==> src/rtl/mem_arb_pkg.sv <==
// Shared types and sizing helpers for the instruction/data memory arbiter.
package mem_arb_pkg;

  localparam int unsigned AW_DEF  = 32;
  localparam int unsigned DW_DEF  = 32;
  localparam int unsigned TMO_DEF = 255;

  // Arbiter FSM states
  typedef enum logic [1:0] {
    ST_IDLE = 2'd0,
    ST_DATA = 2'd1,
    ST_INST = 2'd2
  } arb_state_e;

  // Width of the timeout counter, wide enough to hold TMO itself
  function automatic int unsigned tmo_cnt_w(input int unsigned tmo);
    return (tmo < 2) ? 1 : $clog2(tmo + 1);
  endfunction

endpackage

==> src/rtl/mem_arb_ibuf.sv <==
// One-entry instruction fetch buffer (address, data, valid).
// Only instantiated when MEM_ARB_IBUF_EN is defined.
module mem_arb_ibuf
  import mem_arb_pkg::*;
#(
  parameter int unsigned AW = AW_DEF,
  parameter int unsigned DW = DW_DEF
) (
  input  logic          clk,
  input  logic          rst,
  input  logic [AW-1:0] lookup_addr_i,
  input  logic          fill_i,
  input  logic [AW-1:0] fill_addr_i,
  input  logic [DW-1:0] fill_data_i,
  input  logic          inv_i,
  input  logic [AW-1:0] inv_addr_i,
  output logic          hit_c_o,
  output logic [DW-1:0] data_o
);

  logic          valid_q;
  logic [AW-1:0] addr_q;
  logic [DW-1:0] data_q;

  // Fill on a successful fetch; drop the entry when a write lands on its address
  always_ff @(posedge clk or negedge rst) begin
    if (!rst) begin
      valid_q <= 1'b0;
      addr_q  <= '0;
      data_q  <= '0;
    end else if (fill_i) begin
      valid_q <= 1'b1;
      addr_q  <= fill_addr_i;
      data_q  <= fill_data_i;
    end else if (inv_i && (inv_addr_i == addr_q)) begin
      valid_q <= 1'b0;
    end
  end

  assign hit_c_o = valid_q & (addr_q == lookup_addr_i);
  assign data_o  = data_q;

endmodule

==> src/rtl/mem_arbiter.sv <==
// Arbiter sharing one variable-latency memory between the CPU fetch and data
// ports. Data wins ties; a fetch pending at data completion follows with no gap.
// Optional one-entry fetch buffer enabled by defining MEM_ARB_IBUF_EN.
module mem_arbiter
  import mem_arb_pkg::*;
#(
  parameter int unsigned AW  = AW_DEF,
  parameter int unsigned DW  = DW_DEF,
  parameter int unsigned TMO = TMO_DEF
) (
  input  logic          clk,
  input  logic          rst,
  input  logic          if_req,
  input  logic [AW-1:0] if_addr,
  output logic [DW-1:0] if_data,
  output logic          if_valid,
  input  logic          d_rd,
  input  logic          d_wr,
  input  logic [AW-1:0] d_addr,
  input  logic [DW-1:0] d_wdata,
  output logic [DW-1:0] d_rdata,
  output logic          d_valid,
  output logic          err,
  output logic          stall,
  output logic          mem_req,
  output logic          mem_we,
  output logic [AW-1:0] mem_addr,
  output logic [DW-1:0] mem_wdata,
  input  logic          mem_ready,
  input  logic [DW-1:0] mem_rdata
);

  localparam int unsigned CW = tmo_cnt_w(TMO);

  localparam logic [1:0] IDLE = 2'(ST_IDLE);
  localparam logic [1:0] DATA = 2'(ST_DATA);
  localparam logic [1:0] INST = 2'(ST_INST);

  logic [1:0]    state_q,     state_d;
  logic [CW-1:0] cnt_q,       cnt_d;
  logic          mem_req_q,   mem_req_d;
  logic          mem_we_q,    mem_we_d;
  logic [AW-1:0] mem_addr_q,  mem_addr_d;
  logic [DW-1:0] mem_wdata_q, mem_wdata_d;
  logic [DW-1:0] if_data_q,   if_data_d;
  logic          if_valid_q,  if_valid_d;
  logic [DW-1:0] d_rdata_q,   d_rdata_d;
  logic          d_valid_q,   d_valid_d;
  logic          err_q,       err_d;

  logic          d_req_c;
  logic          i_req_c;
  logic          tmo_hit_c;
  logic          ib_hit_c;
  logic [DW-1:0] ib_data_c;

  // A requester is still holding its line during its own valid pulse; ignore it then
  assign d_req_c   = (d_rd | d_wr) & ~d_valid_q;
  assign i_req_c   = if_req & ~if_valid_q;
  assign tmo_hit_c = (cnt_q == CW'(TMO - 1));

`ifdef MEM_ARB_IBUF_EN
  logic ib_fill_c;
  logic ib_inv_c;

  assign ib_fill_c = (state_q == INST) & mem_ready;
  assign ib_inv_c  = (state_q == DATA) & mem_ready & mem_we_q;

  mem_arb_ibuf #(
    .AW (AW),
    .DW (DW)
  ) u_ibuf (
    .clk           (clk),
    .rst           (rst),
    .lookup_addr_i (if_addr),
    .fill_i        (ib_fill_c),
    .fill_addr_i   (mem_addr_q),
    .fill_data_i   (mem_rdata),
    .inv_i         (ib_inv_c),
    .inv_addr_i    (mem_addr_q),
    .hit_c_o       (ib_hit_c),
    .data_o        (ib_data_c)
  );
`else
  assign ib_hit_c  = 1'b0;
  assign ib_data_c = '0;
`endif

  // Next-state and registered-output logic
  always_comb begin
    state_d     = state_q;
    cnt_d       = cnt_q;
    mem_req_d   = mem_req_q;
    mem_we_d    = mem_we_q;
    mem_addr_d  = mem_addr_q;
    mem_wdata_d = mem_wdata_q;
    if_data_d   = if_data_q;
    d_rdata_d   = d_rdata_q;
    if_valid_d  = 1'b0;
    d_valid_d   = 1'b0;
    err_d       = 1'b0;

    case (state_q)
      IDLE: begin
        if (d_req_c) begin
          state_d     = DATA;
          cnt_d       = '0;
          mem_req_d   = 1'b1;
          mem_we_d    = d_wr;
          mem_addr_d  = d_addr;
          mem_wdata_d = d_wdata;
        end else if (i_req_c) begin
          if (ib_hit_c) begin
            if_valid_d = 1'b1;
            if_data_d  = ib_data_c;
          end else begin
            state_d    = INST;
            cnt_d      = '0;
            mem_req_d  = 1'b1;
            mem_we_d   = 1'b0;
            mem_addr_d = if_addr;
          end
        end
      end

      DATA: begin
        if (mem_ready) begin
          d_rdata_d = mem_rdata;
          d_valid_d = 1'b1;
          if (i_req_c) begin
            state_d    = INST;
            cnt_d      = '0;
            mem_we_d   = 1'b0;
            mem_addr_d = if_addr;
          end else begin
            state_d   = IDLE;
            mem_req_d = 1'b0;
            mem_we_d  = 1'b0;
          end
        end else if (tmo_hit_c) begin
          d_rdata_d = '0;
          d_valid_d = 1'b1;
          err_d     = 1'b1;
          state_d   = IDLE;
          mem_req_d = 1'b0;
          mem_we_d  = 1'b0;
        end else begin
          cnt_d = cnt_q + CW'(1);
        end
      end

      INST: begin
        if (mem_ready) begin
          if_data_d  = mem_rdata;
          if_valid_d = 1'b1;
          state_d    = IDLE;
          mem_req_d  = 1'b0;
        end else if (tmo_hit_c) begin
          if_data_d  = '0;
          if_valid_d = 1'b1;
          err_d      = 1'b1;
          state_d    = IDLE;
          mem_req_d  = 1'b0;
        end else begin
          cnt_d = cnt_q + CW'(1);
        end
      end

      default: begin
        state_d   = IDLE;
        mem_req_d = 1'b0;
        mem_we_d  = 1'b0;
      end
    endcase
  end

  // State and output registers; reset kills any in-flight access at once
  always_ff @(posedge clk or negedge rst) begin
    if (!rst) begin
      state_q     <= IDLE;
      cnt_q       <= '0;
      mem_req_q   <= 1'b0;
      mem_we_q    <= 1'b0;
      mem_addr_q  <= '0;
      mem_wdata_q <= '0;
      if_data_q   <= '0;
      if_valid_q  <= 1'b0;
      d_rdata_q   <= '0;
      d_valid_q   <= 1'b0;
      err_q       <= 1'b0;
    end else begin
      state_q     <= state_d;
      cnt_q       <= cnt_d;
      mem_req_q   <= mem_req_d;
      mem_we_q    <= mem_we_d;
      mem_addr_q  <= mem_addr_d;
      mem_wdata_q <= mem_wdata_d;
      if_data_q   <= if_data_d;
      if_valid_q  <= if_valid_d;
      d_rdata_q   <= d_rdata_d;
      d_valid_q   <= d_valid_d;
      err_q       <= err_d;
    end
  end

  assign mem_req   = mem_req_q;
  assign mem_we    = mem_we_q;
  assign mem_addr  = mem_addr_q;
  assign mem_wdata = mem_wdata_q;
  assign if_data   = if_data_q;
  assign if_valid  = if_valid_q;
  assign d_rdata   = d_rdata_q;
  assign d_valid   = d_valid_q;
  assign err       = err_q;
  assign stall     = (if_req & ~if_valid_q) | ((d_rd | d_wr) & ~d_valid_q);

endmodule
==> config.mk <==
export PLATFORM = ihp-sg13g2
export DESIGN_NAME = mem_arbiter
export DESIGN_NICKNAME = d
export VERILOG_FILES = /design/src/rtl/mem_arb_pkg.sv /design/src/rtl/mem_arb_ibuf.sv /design/src/rtl/mem_arbiter.sv
export SDC_FILE = /design/constraint.sdc
export NUM_CORES = 1
export LEC_CHECK = 0
export BUFFER_PORTS_ARGS = -buffer_cell sg13g2_buf_2
export CORE_MARGIN = 22
export CORE_UTILIZATION = 50
export DETAILED_ROUTE_END_ITERATION = 12
export GPL_ROUTABILITY_DRIVEN = 0
export GPL_TIMING_DRIVEN = 1
export PLACE_DENSITY = 0.82
export SLEW_MARGIN = 40
export SYNTH_ARGS = -nofsm -noshare
export SYNTH_HDL_FRONTEND = slang
export SYNTH_SLANG_ARGS = --single-unit
==> constraint.sdc <==
create_clock -name clk -period 1.5 [get_ports clk]
set_input_delay 0.3 -clock clk [delete_from_list [all_inputs] [get_ports clk]]
set_output_delay 0.3 -clock clk [all_outputs]
set_load 0.05 [all_outputs]
==> results.json, run 1 <==
{
  "clock.fmax_mhz": 728,
  "ys_seq_elements": 143,
  "p_leak_nw": 566,
  "drive_above_1_share_pct": 38.3,
  "drc": 0,
  "syn_nets": 658,
  "drtIter0Drc": 193,
  "wl_per_cell_um": 31.3,
  "setup_viol": 0,
  "period_share_pct": 91.6,
  "final_cell_mix": "279 x buf_2, 143 x dfrbpq_1, 96 x mux2_1",
  "path_cells": "nand4_1, buf_2, nor4_2, o21ai_1, buf_1, buf_1, a22oi_1, inv_1",
  "cts.path.max_buffers": 3,
  "row_count": 39,
  "dp_cells": 833,
  "synth.avg_cell_area_sq_um": 21.8,
  "fp.dieW_um": 195,
  "slew_violations": 0,
  "critPathKind": "flop to flop",
  "finalCriticalPeriod_ps": 1370,
  "tapCellCount": 0,
  "antenna_left": 0,
  "yosysSeqAreaShare_pct": 61.3,
  "ys_warn_count": 1,
  "fillers": 910,
  "drt-pass1-iter-count": 4,
  "rsz0062_at_grt": "no",
  "finalHoldViolCount": 0,
  "synth.distinct_cells": 26,
  "yosys-top-cells-area": "dfrbpq_1 61%, mux2_1 15%, a22oi_1 6.3%",
  "violations": "fanout limit",
  "vdd_drop_max_mv": 16.3,
  "start_kind": "flop",
  "relSlewSlack_pct": 88.8,
  "synth_top_area_cell": "dfrbpq_1",
  "final_cells": 899,
  "areaGrowthSynthToFinish_pct": 36.6,
  "grtUsageTotal_pct": 9.74,
  "power_density_nw_per_um2": 1290,
  "cp_slowest_stage_delay_ps": 210,
  "crit_top_cell": "buf_1",
  "drt-total-wl_um": 28100,
  "grt_antenna_before_repair": 0,
  "cts_tree": "done",
  "io_pins": 268,
  "numCtsBuffers": 49,
  "synthesis.instances": 524,
  "yosys.area.top_type_share_pct": 61.3,
  "n_antenna_cell": 0,
  "hold_path_class": "input port to flop",
  "cp-end-kind": "flop",
  "clk_latency_ps": 370,
  "dieHeight_um": 195,
  "final_core_util_pct": 70.3,
  "worst_pin_slew_ps": 281,
  "cts.reportedPaths.clkPinSlew_ps": 30,
  "final_common_cell": "buf_2",
  "fin_skew_ps": 6.78,
  "final_nets": 1020,
  "core_sq_um": 22200,
  "vias_per_cell": 5.81,
  "maxCapViolCount": 0,
  "initial_core_util_pct": 51.5,
  "slowest_stage": "nor4_2",
  "die_area_sq_um": 38100,
  "reg2reg_slack_ps": 130,
  "finalSetupTns_ps": 0,
  "crit_fanout": 7,
  "syn_area_sq_um": 11400,
  "grt_pass1_vias": 5633,
  "cts.sinks": 143,
  "required_ps": 1750,
  "grt_max_degree": 17,
  "grt_overflow_total": 0,
  "grt_first_pass_wirelength_um": 42100,
  "clockRootBuffer": "buf_8",
  "hpwlAfterDp_um": 22500,
  "status": "finished with violations",
  "drv_fanout": 1,
  "via_count": 5223,
  "crit_arrival_ps": 1620,
  "htree_levels": 5,
  "portBuffers": 267
}
==> routing by layer <==
metal | routed length (um) | GRT usage, % | share of wire [%]
Metal2 | 14600 | 23.7 | 52
Metal5 | 0 | 0 | 0
Metal3 | 13100 | 16.1 | 46
Metal4 | 430 | 0.0116 | 1.5
==> sequential cells by signal, indices dropped and copies added, names as in the netlist <==
register	count
cnt_q	8
d_rdata	32
d_valid	1
err	1
if_data	32
if_valid	1
mem_addr	32
mem_req	1
mem_wdata	32
mem_we	1
state_q	2
==> logic make-up (layout without fill, tap and decap cells) <==
group / count (synthesis) / in the layout / synth area share (%)
muxes: 96 / 96 / 15.2
DFF: 143 / 143 / 61.3
and+or+nand+nor: 84 / 84 / 6.66
AOI/OAI and AO/OA: 95 / 95 / 8.69
buffers and inverters: 106 / 481 / 8.16
==> stage by stage <==
step	power [mW]	hold WS [ps]	area, sq um	setup slack (ps)
after floorplan	13.4	288	11400	271
after global placement	15.4	275	14000	114
after detailed placement	15.6	287	14000	52.5
after CTS	20.2	91.4	15600	13.4
after global routing	20.9	91.1	15600	12.1
final	20.1	112	15600	126
==> final timing paths <==
path | startpoint | end | cells after the start
max reg2reg | cnt_q[4] | if_data[27] | 8
min in group asynchronous | rst | d_rdata[14] | 1
max in group asynchronous | rst | mem_wdata[2] | 4
min reg2reg | mem_req | mem_req | 2
max | cnt_q[4] | if_data[27] | 8
min | d_wr | mem_we | 3
==> synthesized netlist by cell type, drive strengths merged <==
cell and number:
mux2 96, nand4 4, nor2 17, buf 34, a22oi 66, or4 1, nor3 5, a21o 4
inv 72, nand3 3, o21ai 13, or2 3, nor2b 3, dfrbpq 143, nand2b 5, nand2 7
nor4 1, and2 34, or3 1, a21oi 12
==> power by group <==
part | switching [mW] | internal [mW]
clock | 1.34 | 3.19
combinational | 4.64 | 2.75
sequential | 0.628 | 7.56
==> area by class of cell <==
type,count,area (sq um),share of cell area (%)
clock buffer,49,1500,9.62
sequential,143,7010,44.8
multi-input combinational,275,3500,22.4
timing repair buffer,345,3150,20.1
inverter,72,392,2.51
clock inverter,15,81.6,0.522
==> worst max-delay path, delay by kind of cell, from the launching register on <==
family | cells | cell delay (ps)
AOI/OAI and AO/OA | 2 | 220
buffers and inverters | 4 | 520
DFF | 1 | 200
and+or+nand+nor | 2 | 330
==> repair_timing <==
item,CTS,global route
hold buffers,0,0
hold endpoints to repair,0,0
setup endpoints to repair,0,46
gates resized for setup,0,1
setup buffers,0,2
No activity file was read; power rests on OpenSTA's default activity.
==> run 2, diff against run 1 <==
--- a/config.mk
+++ b/config.mk
@@ -6,6 +6,7 @@
 export NUM_CORES = 1
 export LEC_CHECK = 0
 export BUFFER_PORTS_ARGS = -buffer_cell sg13g2_buf_2
+export CORE_ASPECT_RATIO = 1.4
 export CORE_MARGIN = 22
 export CORE_UTILIZATION = 50
 export DETAILED_ROUTE_END_ITERATION = 12
==> run 2 against run 1 <==
Effect of this change: the flow still finishes with violations (fanout limit); sequential cell count unchanged; maximum frequency down 1.7%; combinational power up 0.5%; critical path depth down 1; critical path type unchanged.
==> results.json, run 2 (same netlist as run 1, synthesis figures left out) <==
{
  "fp.dieW_um": 172,
  "swShare_pct": 32.9,
  "finalHoldViolCount": 0,
  "hold_ws_ps": 124,
  "placed_cell_area_sq_um": 14000,
  "combPwrFrac_pct": 36.8,
  "grt_pass1_vias": 5532,
  "dp_cells": 829,
  "reg2reg_slack_ps": 100,
  "timing.rr.start": "cnt_q[5]",
  "period_share_pct": 93.2,
  "clockRootBuffer": "buf_8",
  "cp-end-kind": "flop",
  "cts.reportedPaths.clkPinSlew_ps": 30,
  "n_antenna_cell": 0,
  "cts.path.max_buffers": 3,
  "io_pins": 268,
  "drv_fanout": 1,
  "core_sq_um": 22700,
  "status": "finished with violations",
  "wl_per_cell_um": 32.4,
  "drc": 0,
  "antenna_left": 0,
  "p_int_mw": 13.5,
  "setup_slack_ps": 103,
  "maxCapViolCount": 0,
  "power_density_nw_per_um2": 1290,
  "crit_fanout": 8,
  "cts.sinks": 143,
  "crit_arrival_ps": 1640,
  "tapCellCount": 0,
  "clock.fmax_mhz": 716,
  "grt_overflow_total": 0,
  "htree_levels": 5,
  "clk_latency_ps": 360,
  "critPathKind": "flop to flop",
  "violations": "fanout limit",
  "required_ps": 1740,
  "hpwlAfterDp_um": 23300,
  "r2r_cells": 7,
  "fillers": 999,
  "critPathLaunch": "cnt_q[5]",
  "endpoint": "if_data[12]",
  "worstHoldStart": "mem_rdata[25]",
  "final_cells": 895,
  "portBuffers": 267,
  "final_common_cell": "buf_2",
  "seq_power_share_pct": 40.6,
  "row_count": 47,
  "cts_tree": "done",
  "timing.rr.end": "if_data[12]",
  "initial_core_util_pct": 50.4,
  "drt-pass1-iter-count": 4,
  "hold_path_class": "input port to flop",
  "finalSetupTns_ps": 0,
  "setup_viol": 0,
  "p_leak_nw": 584,
  "areaGrowthSynthToFinish_pct": 36.5,
  "die_area_sq_um": 38300,
  "drt-total-wl_um": 29000,
  "final_core_util_pct": 68.8,
  "final_nets": 1016,
  "grtUsageTotal_pct": 10.1,
  "fin_skew_ps": 7.29,
  "dpl_worst_slack_ps": 81.4,
  "finalCriticalPeriod_ps": 1400,
  "grt_antenna_before_repair": 0,
  "relSlewSlack_pct": 88.6,
  "drive_above_1_share_pct": 38.4,
  "pwr-share-clk_pct": 22.6,
  "start_kind": "flop",
  "slew_violations": 0,
  "final_area_sq_um": 15600,
  "via_count": 5340,
  "numCtsBuffers": 49,
  "drtIter0Drc": 283,
  "power.total_mw": 20.2,
  "vdd_drop_max_mv": 16.0,
  "worst_pin_slew_ps": 287,
  "final_cell_mix": "280 x buf_2, 143 x dfrbpq_1, 96 x mux2_1",
  "p_switching_mw": 6.64,
  "grt_first_pass_wirelength_um": 42200,
  "dieHeight_um": 223,
  "grt_max_degree": 17,
  "vias_per_cell": 5.97
}
-- run 2: how the worst min path moves through the flow --
stage	endpoint	slack, ps	depth (start not counted)
2_1_floorplan	cnt_q[6]	290	1
3_3_place_gp	mem_req	270	2
3_5_place_dp	d_rdata[7]	300	2
4_1_cts	if_data[26]	100	3
5_1_grt	mem_wdata[13]	100	2
6_report	if_data[25]	120	3
-- run 2: cell type report --
type                    count  area, sq um  share of cell area, %
clock buffers              49         1500                   9.63
clock inverters            15         81.6                  0.523
inverters                  72          392                   2.51
multi-input cells         275         3500                   22.4
flip-flops and latches    143         7010                   44.9
repair buffers            341         3130                   20.0
-- run 2: repair_timing --
action / CTS / global route
hold buffers: 0 / 0
resized for setup: 0 / 0
setup buffers: 0 / 2
endpoints found under the hold margin: 0 / 0
setup endpoints to repair: 0 / 23
-- run 2: worst max-delay path: stages, from the launching register on --
cell and delay (ps):
dfrbpq_1 210, nand4_1 230, nor4_2 250, o21ai_1 140, buf_8 120, buf_1 150
a22oi_1 130, inv_1 50
-- run 2: power groups by stage --
stage,sequential (mW),combinational [mW],clock (mW)
after floorplan,10.7,2.67,0
after global placement,8.13,7.26,0
after detailed placement,8.21,7.42,0
after CTS,8.18,7.46,4.60
after global routing,8.30,7.83,4.78
final,8.18,7.42,4.56
-- run 2: routing by layer --
layer / global-route usage, % / wire length (um) / up-vias
Metal1: - / - / 2642
Metal2: 27.6 / 16000 / 2533
Metal3: 14.0 / 11800 / 165
Metal4: 0.593 / 1230 / 0
Metal5: 0 / 0 / -
==> run 3, diff against run 2 <==
--- a/config.mk
+++ b/config.mk
@@ -13,6 +13,7 @@
 export GPL_ROUTABILITY_DRIVEN = 0
 export GPL_TIMING_DRIVEN = 1
 export PLACE_DENSITY = 0.82
+export REMOVE_ABC_BUFFERS = 1
 export SLEW_MARGIN = 40
 export SYNTH_ARGS = -nofsm -noshare
 export SYNTH_HDL_FRONTEND = slang
==> run 3 against run 2 <==
Effect of this change: the run still ends with fanout limit unresolved; design area decreased by 0.35%; die area unchanged; worst setup slack improved by 2.4 ps; critical path depth increased by 1; maximum frequency increased by 0.17%; largest cell class unchanged; largest power group unchanged.
==> results.json, run 3 (same netlist as run 1, synthesis figures left out) <==
{
  "status": "finished with violations",
  "violations": "fanout limit",
  "register_area_sq_um": 7010,
  "drv_fanout": 1,
  "numCtsBuffers": 49,
  "hpwlAfterDp_um": 23700,
  "final_cell_mix": "279 x buf_2, 143 x dfrbpq_1, 96 x mux2_1",
  "drive_above_1_share_pct": 38.2,
  "hold_path_class": "input port to flop",
  "clock.fmax_mhz": 717,
  "via_count": 5303,
  "grt_use_metal3_pct": 15.6,
  "row_count": 47,
  "p_int_mw": 13.4,
  "portBuffers": 267,
  "cp_slowest_stage_delay_ps": 230,
  "grt_antenna_before_repair": 0,
  "worstHoldStart": "mem_rdata[11]",
  "maxCapViolCount": 0,
  "path_cells": "nand4_1, nor4_2, buf_1, o21ai_1, buf_4, buf_1, a22oi_1, inv_1",
  "clockRootBuffer": "buf_8",
  "combPwrFrac_pct": 36.5,
  "drc": 0,
  "seq_power_share_pct": 40.9,
  "antenna_left": 0,
  "pwr-share-clk_pct": 22.6,
  "hold_ws_ps": 128,
  "worst_pin_slew_ps": 274,
  "finalSetupTns_ps": 0,
  "multi_input_area_sq_um": 3500,
  "rsz0062_at_grt": "no",
  "die_area_sq_um": 38300,
  "grt_max_degree": 17,
  "slew_violations": 0,
  "grtUsagemetal2_pct": 26.0,
  "drt-pass1-iter-count": 4,
  "cts.path.max_buffers": 3,
  "final_nets": 1016,
  "final_area_sq_um": 15600,
  "start_kind": "flop",
  "timing.rr.start": "cnt_q[5]",
  "busiest_layer": "Metal2",
  "critPathLaunch": "cnt_q[5]",
  "tapCellCount": 0,
  "cpLargestDelayFamily": "buffers and inverters",
  "cp-end-kind": "flop",
  "core_sq_um": 22700,
  "slowest_stage": "nand4_1",
  "swShare_pct": 33.2,
  "grtUsageTotal_pct": 10.2,
  "final_core_util_pct": 68.6,
  "drt-total-wl_um": 29300,
  "drtIter0Drc": 219,
  "cts.reportedPaths.clkPinSlew_ps": 30,
  "finalCriticalPeriod_ps": 1400,
  "grt_pass1_vias": 5527,
  "power_density_nw_per_um2": 1290,
  "relSlewSlack_pct": 89.1,
  "initial_core_util_pct": 50.4,
  "final_common_cell": "buf_2",
  "dieHeight_um": 223,
  "period_share_pct": 93.0,
  "cts_tree": "done",
  "vdd_drop_max_mv": 21.4,
  "fp.dieW_um": 172,
  "finalHoldViolCount": 0,
  "n_antenna_cell": 0,
  "grt_use_metal4_pct": 0.266,
  "crit_top_cell": "buf_1",
  "crit_arrival_ps": 1630,
  "hold_buffers": 0,
  "p_switching_mw": 6.68,
  "required_ps": 1740,
  "grt_first_pass_wirelength_um": 42400,
  "grt_overflow_total": 0,
  "fillers": 960,
  "wl_per_cell_um": 32.8,
  "htree_levels": 5,
  "vias_per_cell": 5.93,
  "crit_fanout": 7,
  "critPathKind": "flop to flop",
  "io_pins": 268,
  "critPathBufInv": 4,
  "cts.sinks": 143,
  "areaGrowthSynthToFinish_pct": 36.0,
  "placed_cell_area_sq_um": 13900,
  "fin_skew_ps": 6.02,
  "clk_latency_ps": 360,
  "setup_viol": 0,
  "p_leak_nw": 594
}
## run 3: final timing paths
| path | endpoint | slack, ps | cells past startpoint |
|---|---|---|---|
| setup / recovery | if_data[18] | 100 | 8 |
| hold / removal | if_data[11] | 130 | 3 |
| setup reg to reg | if_data[18] | 100 | 8 |
| hold reg to reg | mem_req | 310 | 2 |
| max in group asynchronous | if_data[8] | 770 | 3 |
| min in group asynchronous | d_rdata[16] | 200 | 1 |
## run 3: timing repair
item,in CTS,in global routing
setup buffers,0,2
setup endpoints to repair,0,14
gates resized for setup,0,1
## run 3: per-stage QoR
stage               total power [mW]  worst slack [ps]  instances
floorplan                       13.2             -1130        490
global placement                15.3              42.5        829
detailed placement              15.6             -19.6        829
CTS                             20.2              69.1        893
global route                    20.8              32.4        895
finish                          20.1               105        895
## run 3: power groups by stage
stage	logic, mW	registers [mW]	clock network [mW]
2_1_floorplan	2.44	10.7	0
3_3_place_gp	7.15	8.19	0
3_5_place_dp	7.32	8.24	0
4_1_cts	7.35	8.23	4.57
5_1_grt	7.73	8.35	4.76
6_report	7.34	8.23	4.55
## run 3: per-layer routing
metal	part of all wire [%]	wire, um
Metal3	44	13000
Metal4	3.2	932
Metal5	0.034	10
Metal2	52	15400
## run 3: tightest hold or removal path, cell delays in order
cell	delay (ps)
buf_2	60
a22oi_1	60
inv_1	30
## run 3: area by class of cell
type	count	area share, %
clock inverter	15	0.525
sequential	143	45.0
clock buffer	49	9.67
multi-input combinational	275	22.5
inverter	72	2.52
timing repair buffer	341	19.8
